--- src/rtl/mem_access_ctrl.sv ---
// mem_access_ctrl: memory-stage access controller.
// Accepts one request at a time, drives registered strobes to a data memory
// for WAIT_CYCLES cycles, then gives a one-cycle completion pulse.
// Optional feature macro: MA_RANGE_CHECK_EN (out-of-range addresses fault
// instead of reaching the memory).
module mem_access_ctrl #(
   parameter int WAIT_CYCLES = 1,
   parameter int MEM_DEPTH   = 201
) (
   input  logic        clk,
   input  logic        reset,
   input  logic        req_valid,
   output logic        req_ready,
   input  logic        req_is_ld,
   input  logic        req_is_st,
   input  logic [31:0] req_addr,
   input  logic [31:0] req_wdata,
   input  logic [3:0]  req_rd,
   output logic        mem_isLd,
   output logic        mem_isSt,
   output logic [31:0] mem_address,
   output logic [31:0] mem_data_in,
   input  logic [31:0] mem_data_out,
   output logic        resp_valid,
   output logic [31:0] resp_data,
   output logic [3:0]  resp_rd,
   output logic        resp_is_ld,
   output logic        stall,
   output logic        fault
);

   // A wait count below one still gives a single strobe cycle.
   localparam int WAIT_EFF = (WAIT_CYCLES < 1) ? 1 : WAIT_CYCLES;
   localparam int CNT_W    = $clog2(WAIT_EFF + 1);
   localparam logic [CNT_W-1:0] CNT_LOAD = CNT_W'(WAIT_EFF);
   localparam logic [CNT_W-1:0] CNT_LAST = CNT_W'(1);

   typedef enum logic [1:0] {IDLE, ACCESS, DONE} state_t;

   state_t           r_state;
   logic [CNT_W-1:0] r_cnt;
   logic             r_is_ld;
   logic [3:0]       r_rd;
   logic             r_mem_isLd;
   logic             r_mem_isSt;
   logic [31:0]      r_mem_address;
   logic [31:0]      r_mem_data_in;
   logic             r_resp_valid;
   logic [31:0]      r_resp_data;
   logic [3:0]       r_resp_rd;
   logic             r_resp_is_ld;
   logic             r_fault;

   logic             w_is_mem;
   logic             w_eff_ld;
   logic             w_out_of_range;

   // A request with both type bits set is a store.
   assign w_is_mem = req_is_ld | req_is_st;
   assign w_eff_ld = req_is_ld & ~req_is_st;

`ifdef MA_RANGE_CHECK_EN
   localparam logic [31:0] DEPTH_W = 32'(MEM_DEPTH);
   assign w_out_of_range = w_is_mem && (req_addr >= DEPTH_W);
`else
   // Without the range check every address goes straight to the memory.
   localparam int unused_mem_depth = MEM_DEPTH;
   assign w_out_of_range = 1'b0;
`endif

   // Controller FSM: all memory and response outputs are registered here.
   always_ff @(posedge clk) begin
      if (reset) begin
         r_state       <= IDLE;
         r_cnt         <= '0;
         r_is_ld       <= 1'b0;
         r_rd          <= '0;
         r_mem_isLd    <= 1'b0;
         r_mem_isSt    <= 1'b0;
         r_mem_address <= '0;
         r_mem_data_in <= '0;
         r_resp_valid  <= 1'b0;
         r_resp_data   <= '0;
         r_resp_rd     <= '0;
         r_resp_is_ld  <= 1'b0;
         r_fault       <= 1'b0;
      end else begin
         case (r_state)
            IDLE: begin
               r_resp_valid <= 1'b0;
               if (req_valid) begin
                  r_rd          <= req_rd;
                  r_is_ld       <= w_eff_ld;
                  r_mem_address <= req_addr;
                  r_mem_data_in <= req_wdata;
                  if (w_is_mem && !w_out_of_range) begin
                     r_state    <= ACCESS;
                     r_cnt      <= CNT_LOAD;
                     r_mem_isLd <= w_eff_ld;
                     r_mem_isSt <= req_is_st;
                  end else begin
                     // Non-memory or faulting request completes next cycle.
                     r_state      <= DONE;
                     r_resp_valid <= 1'b1;
                     r_resp_data  <= '0;
                     r_resp_rd    <= req_rd;
                     r_resp_is_ld <= w_eff_ld;
                     r_fault      <= w_out_of_range;
                  end
               end
            end
            ACCESS: begin
               if (r_cnt == CNT_LAST) begin
                  r_mem_isLd   <= 1'b0;
                  r_mem_isSt   <= 1'b0;
                  r_cnt        <= '0;
                  r_resp_data  <= r_is_ld ? mem_data_out : 32'h0;
                  r_resp_rd    <= r_rd;
                  r_resp_is_ld <= r_is_ld;
                  r_fault      <= 1'b0;
                  r_resp_valid <= 1'b1;
                  r_state      <= DONE;
               end else begin
                  r_cnt <= r_cnt - CNT_LAST;
               end
            end
            DONE: begin
               r_resp_valid <= 1'b0;
               r_state      <= IDLE;
            end
            default: begin
               r_state <= IDLE;
            end
         endcase
      end
   end

   assign req_ready   = (r_state == IDLE);
   assign stall       = ~req_ready;
   assign mem_isLd    = r_mem_isLd;
   assign mem_isSt    = r_mem_isSt;
   assign mem_address = r_mem_address;
   assign mem_data_in = r_mem_data_in;
   assign resp_valid  = r_resp_valid;
   assign resp_data   = r_resp_data;
   assign resp_rd     = r_resp_rd;
   assign resp_is_ld  = r_resp_is_ld;
   assign fault       = r_fault;

endmodule

--- config.mk ---
export PLATFORM = ihp-sg13g2
export DESIGN_NAME = mem_access_ctrl
export DESIGN_NICKNAME = d
export VERILOG_FILES = /design/src/rtl/mem_access_ctrl.sv
export SDC_FILE = /design/constraint.sdc
export NUM_CORES = 1
export LEC_CHECK = 0
export ABC_AREA = 0
export BUFFER_PORTS_ARGS = -buffer_cell sg13g2_buf_2
export CORE_ASPECT_RATIO = 0.8
export CORE_MARGIN = 20
export CORE_UTILIZATION = 30
export CTS_CLUSTER_DIAMETER = 30
export CTS_CLUSTER_SIZE = 7
export DETAILED_ROUTE_END_ITERATION = 6
export MAX_ROUTING_LAYER = Metal4
export PLACE_DENSITY = 0.64
export SYNTH_ARGS = -nofsm -noshare
export SYNTH_HDL_FRONTEND = slang
export SYNTH_SLANG_ARGS = --single-unit
--- constraint.sdc ---
create_clock -name clk -period 1.05 [get_ports clk]
set_input_delay 0.105 -clock clk [delete_from_list [all_inputs] [get_ports clk]]
set_output_delay 0.105 -clock clk [all_outputs]
set_load 0.01 [all_outputs]
Yosys cells after proc, flatten, opt, wreduce, memory -nomap -nowiden

Cells that the tools add are included.
Widths: inputs -> output; s select.

Output and inout bits: 107
Register bits: 113
Input port bits: 105
Logic and storage cells: 68

Bitwise operators: 4
Reduce and logical (&&, ||, !) cells: 9
Muxes and demuxes: 35
Equality and inequality tests: 6
$add $sub $neg: 1

Operator list:

| kind                | number |
|---|---|
| $mux 32             | 4 |
| $pmux 32 s2         | 1 |
| $mux 1              | 16 |
| $mux 4              | 3 |
| $pmux 1 s2          | 5 |
| $pmux 4 s2          | 1 |
| $reduce_and 4->1    | 2 |
| $mux 2              | 3 |
| $ne 2x2->1 const B  | 3 |
| $reduce_and 2->1    | 3 |
| $pmux 2 s2          | 1 |
| $pmux 1 s3          | 1 |
| $reduce_and 3->1    | 1 |
| $reduce_bool 3->1   | 1 |
| $eq 2x1->1 const B  | 1 |
| $eq 2x2->1 const B  | 1 |
| $logic_not 2->1     | 1 |
| $ne 2x1->1 const B  | 1 |
| $not 1->1           | 2 |
| $reduce_bool 2->1   | 1 |
| $and 1x1->1         | 1 |
| $or 1x1->1          | 1 |
| $sub 1x1->1 const B | 1 |

Logic depth before layout (Yosys ltp)

Gate-level depths: netlist of the first run.

Depth in word-level cells: 5
Gate-level depth with buffers: 8
Depth with buffers taken out: 4

Worst setup path before layout of the first run

OpenSTA, ideal clock, no wires.

Path type: register to register
Start: register r_state[1]
End: register r_mem_data_in[11] (netlist: mem_data_in[11])
Cell stages (with the launch flop): 9
Arrival time: 916 ps
Path buffers: 4
Required time: 924 ps
Setup time: 126 ps
Slack: 8 ps
Clock period less this slack: 1,042 ps
Path through: dfrbpq_1 buf_2 nor2_1 and2_1 buf_2 buf_8 buf_2 nand2_1 a21oi_1

Word-level cells in the longest chain between the ends: 2

Ends and longest elaborated chain:

| what                              | line | source |
|---|---|---|
| from (decl)                       | 40   | `state_t r_state;` |
| from (signal assigned)            | 74   | `r_state <= IDLE;` |
| from (signal assigned)            | 97   | `r_state <= ACCESS;` |
| from (signal assigned)            | 103  | `r_state <= DONE;` |
| $logic_not 2->1                   | n/a  |  |
| via req_ready                     | 13   | `output logic req_ready,` |
| $reduce_and 2->1 (no source line) | n/a  |  |
| to (signal assigned)              | 95   | `r_mem_data_in <= req_wdata;` |
| to (decl)                         | 47   | `logic [31:0] r_mem_data_in;` |

The timed path passes the listed nets, and every way through them passes these cells.
A chain may end at the register's enable or synchronous reset.

Worst setup path after layout of the first run

Start: register r_state[0]
End: register r_resp_data[13] (netlist: resp_data[13])

Word-level cells in the longest chain between the ends: 3
Elaborated cells on any way between the ends: 8

Ends and longest elaborated chain:

| what                                                                    | line | source |
|---|---|---|
| $eq 2x1->1 / $logic_not 2->1 (equally long branches)                    | 88   | `case (r_state)` |
| $ne 2x2->1 (no source line) / $reduce_bool 2->1 (equally long branches) | n/a  |  |
| $reduce_and 4->1 (no source line)                                       | n/a  |  |
| to (signal assigned)                                                    | 117  | `r_resp_data <= r_is_ld ? mem_data_out : 32'h0;` |
| to (decl)                                                               | 49   | `logic [31:0] r_resp_data;` |

Several ways; a longest one is shown, not always the timed one.

==> results of run 1 <==
-- where the power goes --
part / switching [mW] / total [mW] / internal, mW
sequential: 0.0706 / 6.11 / 6.04
clock: 1.20 / 3.48 / 2.28
combinational: 0.572 / 1.22 / 0.648
total: 1.84 / 10.8 / 8.96
-- worst max-delay path by stage --
stage | endpoint | slack (ns)
detailed placement | resp_data[27] | -0.03
floorplan | mem_data_in[11] | 0.008
CTS | stall | 0.008
global placement | resp_data[25] | 0.04
finish | resp_data[13] | 0.05
global route | resp_data[6] | -0.03
-- logic make-up after synthesis --
logic type	Yosys count
flops	112
other cells	2
mux	4
simple gates	222
buf+inv	58
compound gates	153
-- layout make-up --
| cell class | instances | area, µm² |
|---|---|---|
| clock buffer | 17 | 749.3 |
| fill | 1681 | 14700 |
| inverter | 9 | 48.99 |
| multi-input combinational | 379 | 3195 |
| sequential | 112 | 5489 |
| tie | 113 | 820.1 |
| timing repair buffer | 400 | 4467 |
-- flip-flops by register name (all words and copies together), names as in the netlist --
signal	flops
mem_isSt	1
r_state	2
r_cnt	1
mem_data_in	32
resp_data	32
resp_is_ld	1
resp_valid	1
resp_rd	4
r_is_ld	1
mem_address	32
mem_isLd	1
r_rd	4
-- through the flow --
step | worst slack, ns | power (mW) | instances | util (%)
floorplan | 0.007763 | 6.589 | 662 | -
global placement | 0.03582 | 7.128 | 911 | 41.90
detailed placement | -0.02560 | 7.134 | 911 | 41.90
CTS | 0.008397 | 10.88 | 1028 | 49.99
global route | -0.03494 | 11.18 | 1030 | 50.12
finish | 0.04674 | 10.81 | 1030 | 50.12
-- worst max-delay path, cell delays in order, from the launching register on --
cell	delay, ns
dfrbpq_2	0.21
buf_2	0.10
and4_2	0.25
buf_2	0.15
nand2_1	0.07
o21ai_1	0.10
-- layout by cell type, fill, tap and decap left out, types with 2 or more instances in the layout --
cell / count
a21oi_1: 75
nand2_2: 2
nand2b_1: 2
nor2_1: 6
tiehi: 112
a22oi_1: 3
or2_1: 2
nor2b_1: 34
dlygate4sd3_1: 100
nand2_1: 171
a221oi_1: 4
inv_1: 9
buf_16: 16
buf_4: 14
buf_8: 10
o21ai_1: 71
dfrbpq_1: 111
buf_1: 52
mux2_1: 4
buf_2: 225
-- repair_timing --
item | CTS | global route
pin swaps | 0 | 2
resized for setup | 2 | 7
endpoints found under the setup margin | 8 | 78
setup buffers | 0 | 2
hold buffers | 100 | 0
endpoints found under the hold margin | 100 | 0
-- layer usage --
metal	vias to the layer above	part of all wire, %	GRT usage, %
Metal1	2740	-	-
Metal3	46	44	11.33
Metal5	-	0	-
Metal4	0	1.3	0.06574
Metal2	2256	55	17.94
==> flow_metrics.tcl, run 1 <==
set metrics [dict create \
    coreArea_um2 29470 \
    ctsHtreeMaxLevel 4 \
    yosys_register_bits 112 \
    portBuffers 210 \
    insertion_delay_ns 0.30 \
    p_per_area_nw_per_um2 731.8 \
    hp-class "in -> reg" \
    fin_setup_tns_ns 0 \
    synthTopCellsByArea "dfrbpq_1 (60%), nand2_1 (14%), a21oi_1 (7.4%)" \
    dp_hpwl_um 18920 \
    antenna_found_initial 0 \
    grt.total_usage_pct 9.901 \
    synth_simple_gate_area_share_pct 18.52 \
    crit_type "reg -> reg" \
    relSlewSlack_pct 91.71 \
    ys_seq_area_share_pct 59.91 \
    dr_wl_metal3_um 10980 \
    power_leakage_nw 1031 \
    drv_fanout 1 \
    grt-ovfl-total 0 \
    cts_buffers 17 \
    die_area_um2 46200 \
    required_ns 1.21 \
    synth_top_area_share_pct 59.91 \
    cp_max_fo 8 \
    clk_path_buf_depth 2 \
    wl_metal4_um 320 \
    r2r-end "resp_data[13]" \
    die_h_um 196.3 \
    place_congestion 0.6789 \
    hold_slack_ns 0.02249 \
    placed_area_um2 12350 \
    cap_violations 0 \
    violations "fanout limit" \
    netlist_area_um2 9159 \
    dr.pass1.iters 4 \
    ioPinCount 212 \
    via_count 5042 \
    vdd_drop_max_mv 13.07 \
    synth_area_per_cell_um2 16.62 \
    remaining_drc_errors 0 \
    drive_above_1_share_pct 26.31 \
    max_freq_ghz 0.9967 \
    clkTransAtPathRegs_ns 0.03 \
    drt-initial-drc-count 156 \
    rows 40 \
    synthXorXnorAreaFrac_pct 0 \
    synth_ff_type "dfrbpq_1" \
    startpoint_type "flop" \
    synthCells 551 \
    n_antenna_cell 0 \
    yosysWarnings 1 \
    cts_sinks 112 \
    fin_area_um2 14770 \
    hold_violations 0 \
    drt-vias-per-instance 4.895 \
    ys_types 23 \
    cts_tree "done" \
    rsz0062_at_grt "true" \
    detail-route-antenna-nets 0 \
    first_global_vias 5435 \
    area_delta_synth_final_pct 61.25 \
    grt_pass1_wl_um 37920 \
    fin_crit_ns 1.003 \
    hold_start "req_is_st" \
    ys_top_cells_by_count "nand2_1 (172), dfrbpq_1 (112), a21oi_1 (75), o21ai_1 (71), nor2b_1 (34)" \
    startpoint "r_state[0]" \
    synthMuxAreaShare_pct 0.7924 \
    crit_arrival_ns 1.16 \
    synth_top_area_cell "dfrbpq_1" \
    synth_compound_area_share_pct 15.45 \
    end_kind "flop" \
    reg2reg_slack_ns 0.05 \
    drt_wl_total_um 24900 \
    grt_max_degree 17 \
    synth_comb_area_leader "simple AND/OR/NAND/NOR gates" \
    drv_slew 0 \
    outcome "finished, violations left" \
    r2r-start "r_state[0]" \
    synth_most_common_cell "nand2_1" \
    ctsRootBufferMaster "buf_8" \
    fin_skew_ns 0.005700 \
    initial_core_util_pct 31.08 \
    fin_crit_sh_pct 95.55 \
    min_to "mem_isSt" \
    die_w_um 235.4 \
    wl_metal2_um 13600 \
    wl_per_cell_um 24.17 \
    fin_nets 1137 \
    rr_worst_depth 5 \
    tightestPinTransition_ns 0.2078 \
    tap_cells 0 \
    whs_path_depth 3 \
    setup_viol 0 \
]
Note: power is estimated with default switching activity, not from simulation.
==> inputs of run 2 (changes only) <==
CTS_BUF_LIST = sg13g2_buf_16   (was unset)
MAX_ROUTING_LAYER = unset   (was Metal4)
==> flow_metrics.tcl, run 2 (same netlist as run 1, synthesis figures left out) <==
set metrics [dict create \
    portBuffers 210 \
    drv_slew 0 \
    remaining_drc_errors 0 \
    via_count 4581 \
    rr_worst_depth 6 \
    grt_max_degree 17 \
    clk_path_buf_depth 2 \
    cts_tree "done" \
    ctsRootBufferMaster "buf_16" \
    insertion_delay_ns 0.22 \
    grt-ovfl-total 0 \
    dp_hpwl_um 18920 \
    cpMaxStageDelayCell "and4_2" \
    dr.pass1.iters 4 \
    ctsHtreeMaxLevel 4 \
    drt-vias-per-instance 4.921 \
    crit_end "resp_data[16]" \
    fin_crit_sh_pct 93.46 \
    fin_setup_tns_ns 0 \
    detail-route-antenna-nets 0 \
    die_area_um2 46200 \
    required_ns 1.14 \
    fin_skew_ns 0.005377 \
    cap_violations 0 \
    drive_above_1_share_pct 29.11 \
    grt_pass1_wl_um 34320 \
    p_total_mw 10.62 \
    reg2reg_slack_ns 0.07 \
    nFillCells 1839 \
    first_global_vias 4966 \
    violations "fanout limit" \
    rsz0062_at_grt "true" \
    crit_arrival_ns 1.07 \
    fin_nets 1038 \
    critPathTopFamily "simple AND/OR/NAND/NOR gates" \
    die_h_um 196.3 \
    place_ws_ns -0.02560 \
    antenna_found_initial 0 \
    vdd_drop_max_mv 14.56 \
    cp_max_fo 7 \
    cts-hold-fix-buffers 0 \
    fin_ws_ns 0.06871 \
    drv_fanout 1 \
    cts_buffers 17 \
    rows 40 \
    relSlewSlack_pct 92.03 \
    tightestPinTransition_ns 0.1999 \
    crit_type "reg -> reg" \
    final_cell_mix "buf_2 (223), nand2_1 (171), tiehi (112), dfrbpq_1 (110), a21oi_1 (75)" \
    startpoint_type "flop" \
    wl_per_cell_um 24.40 \
    p_per_area_nw_per_um2 805.6 \
    grt.total_usage_pct 6.530 \
    die_w_um 235.4 \
    coreArea_um2 29470 \
    fin_area_um2 13180 \
    critPathBufInv 3 \
    area_delta_synth_final_pct 43.90 \
    end_kind "flop" \
    cts_sinks 112 \
    crit_cells 6 \
    initial_core_util_pct 31.08 \
    setup_viol 0 \
    tap_cells 0 \
    drt_wl_total_um 22710 \
    crit_top_cell "buf_1" \
    hold_violations 0 \
    fin_util_pct 44.73 \
    power_leakage_nw 1085 \
    hp-class "in -> reg" \
    fin_crit_ns 0.9813 \
    max_freq_ghz 1.019 \
    place_congestion 0.5449 \
    ioPinCount 212 \
    r2r-end "resp_data[16]" \
    max_stage_delay_ns 0.23 \
    r2r-start "r_state[0]" \
    placed_area_um2 12350 \
    startpoint "r_state[0]" \
    layout_commonest_cell "buf_2" \
    path_cells "buf_8 -> and4_2 -> buf_1 -> buf_1 -> nand2_1 -> o21ai_1" \
    outcome "finished, violations left" \
    drt-initial-drc-count 121 \
    clkTransAtPathRegs_ns 0.03 \
    n_antenna_cell 0 \
]
-- run 2: cell types whose count changed in the layout (fill, tap and decap cells not counted), sizes merged --
cell         change
dlygate4sd3    -100
buf              +1
-- run 2: what timing repair did --
item / CTS / global route
gates resized for setup: 2 / 8
gates cloned: 0 / 0
pin swaps: 0 / 2
setup endpoints to repair: 7 / 74
setup buffers: 0 / 3
-- run 2: layer usage --
layer   routed length [µm]  vias up  share of wire (%)  GRT usage [%]
Metal4                 133        0               0.59              0
Metal3               10710       20                 47          11.18
Metal2               11870     2017                 52          15.34
Metal1                   -     2544                  -              -
Metal5                   0        -                  0              0
-- run 2: where the power goes --
part           internal [mW]  switching (mW)
Sequential              6.04          0.0687
Combinational          0.453           0.524
Clock                   2.34            1.19
Total                   8.83            1.78
-- run 2: layout make-up --
class | count | area [µm²] | share of cell area [%]
clock buffer | 17 | 771.1 | 5.851
inverter | 9 | 48.99 | 0.3717
tie | 113 | 820.1 | 6.222
timing repair buffer | 301 | 2854 | 21.65
multi-input combinational | 379 | 3195 | 24.24
sequential | 112 | 5490 | 41.66
-- run 2: how the worst min path moves through the flow --
stage / start / cells after the start / slack (ns) / to
after detailed placement: mem_data_out[30] / 3 / 0.28 / resp_data[30]
after global routing: mem_data_out[22] / 3 / 0.03 / resp_data[22]
final: mem_data_out[2] / 3 / 0.06 / resp_data[2]
after global placement: mem_data_out[9] / 3 / 0.27 / resp_data[9]
after floorplan: mem_data_out[0] / 2 / 0.21 / resp_data[0]
after CTS: req_addr[18] / 3 / 0.03 / mem_address[18]
-- run 2: worst min-delay path: stages --
cell and delay, ns:
buf_2 0.06, nand2_1 0.03, o21ai_1 0.04
-- run 2: per-stage QoR --
stage	cells	hold WS (ns)
floorplan	662	0.2101
global placement	911	0.2744
detailed placement	911	0.2778
CTS	928	0.02865
global route	931	0.03111
finish	931	0.05623
==> inputs of run 3 (changes only) <==
CELL_PAD_IN_SITES_DETAIL_PLACEMENT = 1   (was unset)
CELL_PAD_IN_SITES_GLOBAL_PLACEMENT = 1   (was unset)
PLACE_DENSITY = 0.78   (was 0.64)
==> flow_metrics.tcl, run 3 (same netlist as run 1, synthesis figures left out) <==
set metrics [dict create \
    outcome "finished, violations left" \
    violations "fanout limit" \
    drt_wl_total_um 24520 \
    rows 40 \
    max_stage_delay_ns 0.21 \
    initial_core_util_pct 31.08 \
    fin_nets 1033 \
    ctsRootBufferMaster "buf_16" \
    setup_viol 0 \
    coreArea_um2 29470 \
    fin_setup_tns_ns 0 \
    fin_skew_ns 0.002172 \
    drv_slew 0 \
    path_cells "buf_8 -> and4_1 -> buf_4 -> buf_8 -> nand2_1 -> o21ai_1" \
    grt_pass1_wl_um 36740 \
    tap_cells 0 \
    placed_area_um2 12310 \
    place_congestion 0.5546 \
    dp_hpwl_um 20590 \
    startpoint_type "flop" \
    cp_max_fo 8 \
    first_global_vias 5198 \
    area_delta_synth_final_pct 44.12 \
    fin_crit_ns 1.013 \
    power_leakage_nw 1009 \
    insertion_delay_ns 0.22 \
    critPathBufInv 3 \
    crit_type "reg -> reg" \
    grt.total_usage_pct 7.003 \
    n_antenna_cell 0 \
    die_area_um2 46200 \
    via_count 4588 \
    vdd_drop_max_mv 17.86 \
    relSlewSlack_pct 92.47 \
    reg2reg_slack_ns 0.04 \
    drt-vias-per-instance 4.955 \
    die_h_um 196.3 \
    required_ns 1.12 \
    cts_buffers 17 \
    final_cell_mix "buf_2 (227), nand2_1 (171), tiehi (112), dfrbpq_1 (111), a21oi_1 (75)" \
    hp-class "in -> reg" \
    drt-initial-drc-count 186 \
    grt_max_degree 17 \
    cts_sinks 112 \
    ctsHtreeMaxLevel 4 \
    critPathTopFamily "buffers and inverters" \
    grt-ovfl-total 0 \
    clk_path_buf_depth 2 \
    remaining_drc_errors 0 \
    max_freq_ghz 0.9874 \
    cpMaxStageDelayCell "dfrbpq_2" \
    crit_top_cell "buf_8" \
    cap_violations 0 \
    p_per_area_nw_per_um2 805.5 \
    drv_fanout 1 \
    crit_arrival_ns 1.09 \
    hold_violations 0 \
    fin_crit_sh_pct 96.46 \
    dr.pass1.iters 5 \
    hold_slack_ns 0.05816 \
    layout_commonest_cell "buf_2" \
    rsz0062_at_grt "true" \
    drive_above_1_share_pct 29.81 \
    fin_area_um2 13200 \
    ioPinCount 212 \
    die_w_um 235.4 \
    clkTransAtPathRegs_ns 0.03 \
    tightestPinTransition_ns 0.1888 \
    detail-route-antenna-nets 0 \
    cts-hold-fix-buffers 0 \
    cts_tree "done" \
    portBuffers 210 \
    end_kind "flop" \
    wl_per_cell_um 26.48 \
    antenna_found_initial 0 \
]
run 3: cell count changes in the layout (fill, tap and decap cells not counted), sizes merged:
cell  before  now
buf      318  313
run 3: metrics by stage:
stage	setup WS (ns)	util (%)	power, mW	instances
final	0.03722	44.80	10.63	926
after global routing	-0.03245	44.80	10.98	926
after CTS	0.0003310	44.49	10.70	922
after detailed placement	-0.06617	41.77	7.104	905
after global placement	0.02271	41.77	7.084	905
after floorplan	0.007763	-	6.589	662
run 3: power by group:
part	switching, mW	total (mW)	internal, mW
Sequential	0.0692	6.11	6.04
Clock	1.21	3.54	2.34
Combinational	0.533	0.977	0.445
Total	1.81	10.6	8.82
run 3: routing by layer:
metal / up-vias / share of wire, % / track usage, % / wire (µm)
Metal1: 2531 / - / - / -
Metal2: 2029 / 55 / 17.36 / 13570
Metal3: 28 / 44 / 11.20 / 10720
Metal4: 0 / 0.94 / 0.08452 / 231
Metal5: - / 0 / 0 / 0
run 3: cell type report:
class	count	area, µm²
Clock buffer	17	771.1
Tie cell	113	820.1
Sequential cell	112	5489
Multi-Input combinational cell	379	3190
Inverter	9	48.99
Timing Repair Buffer	296	2881
Fill cell	2090	16270
run 3: path summary, 6_finish.rpt:
path | start | to | cells past startpoint
worst max-delay path | r_state[0] | resp_data[25] | 6
worst min-delay path | req_wdata[8] | mem_data_in[8] | 3
worst max register to register | r_state[0] | resp_data[25] | 6
worst min register to register | mem_data_in[2] | mem_data_in[2] | 2
run 3: tightest hold or removal path: cells and delay by family:
kind | cells | cell delay, ns
buf+inv | 1 | 0.06
compound gates | 1 | 0.05
simple gates | 1 | 0.03
run 3: repair_timing:
| action | CTS | global route |
|---|---|---|
| cloned | 0 | 0 |
| resized for setup | 7 | 19 |
| hold endpoints to repair | 0 | 0 |
| setup endpoints to repair | 28 | 89 |
| setup buffers | 0 | 4 |
| pin swaps | 0 | 2 |
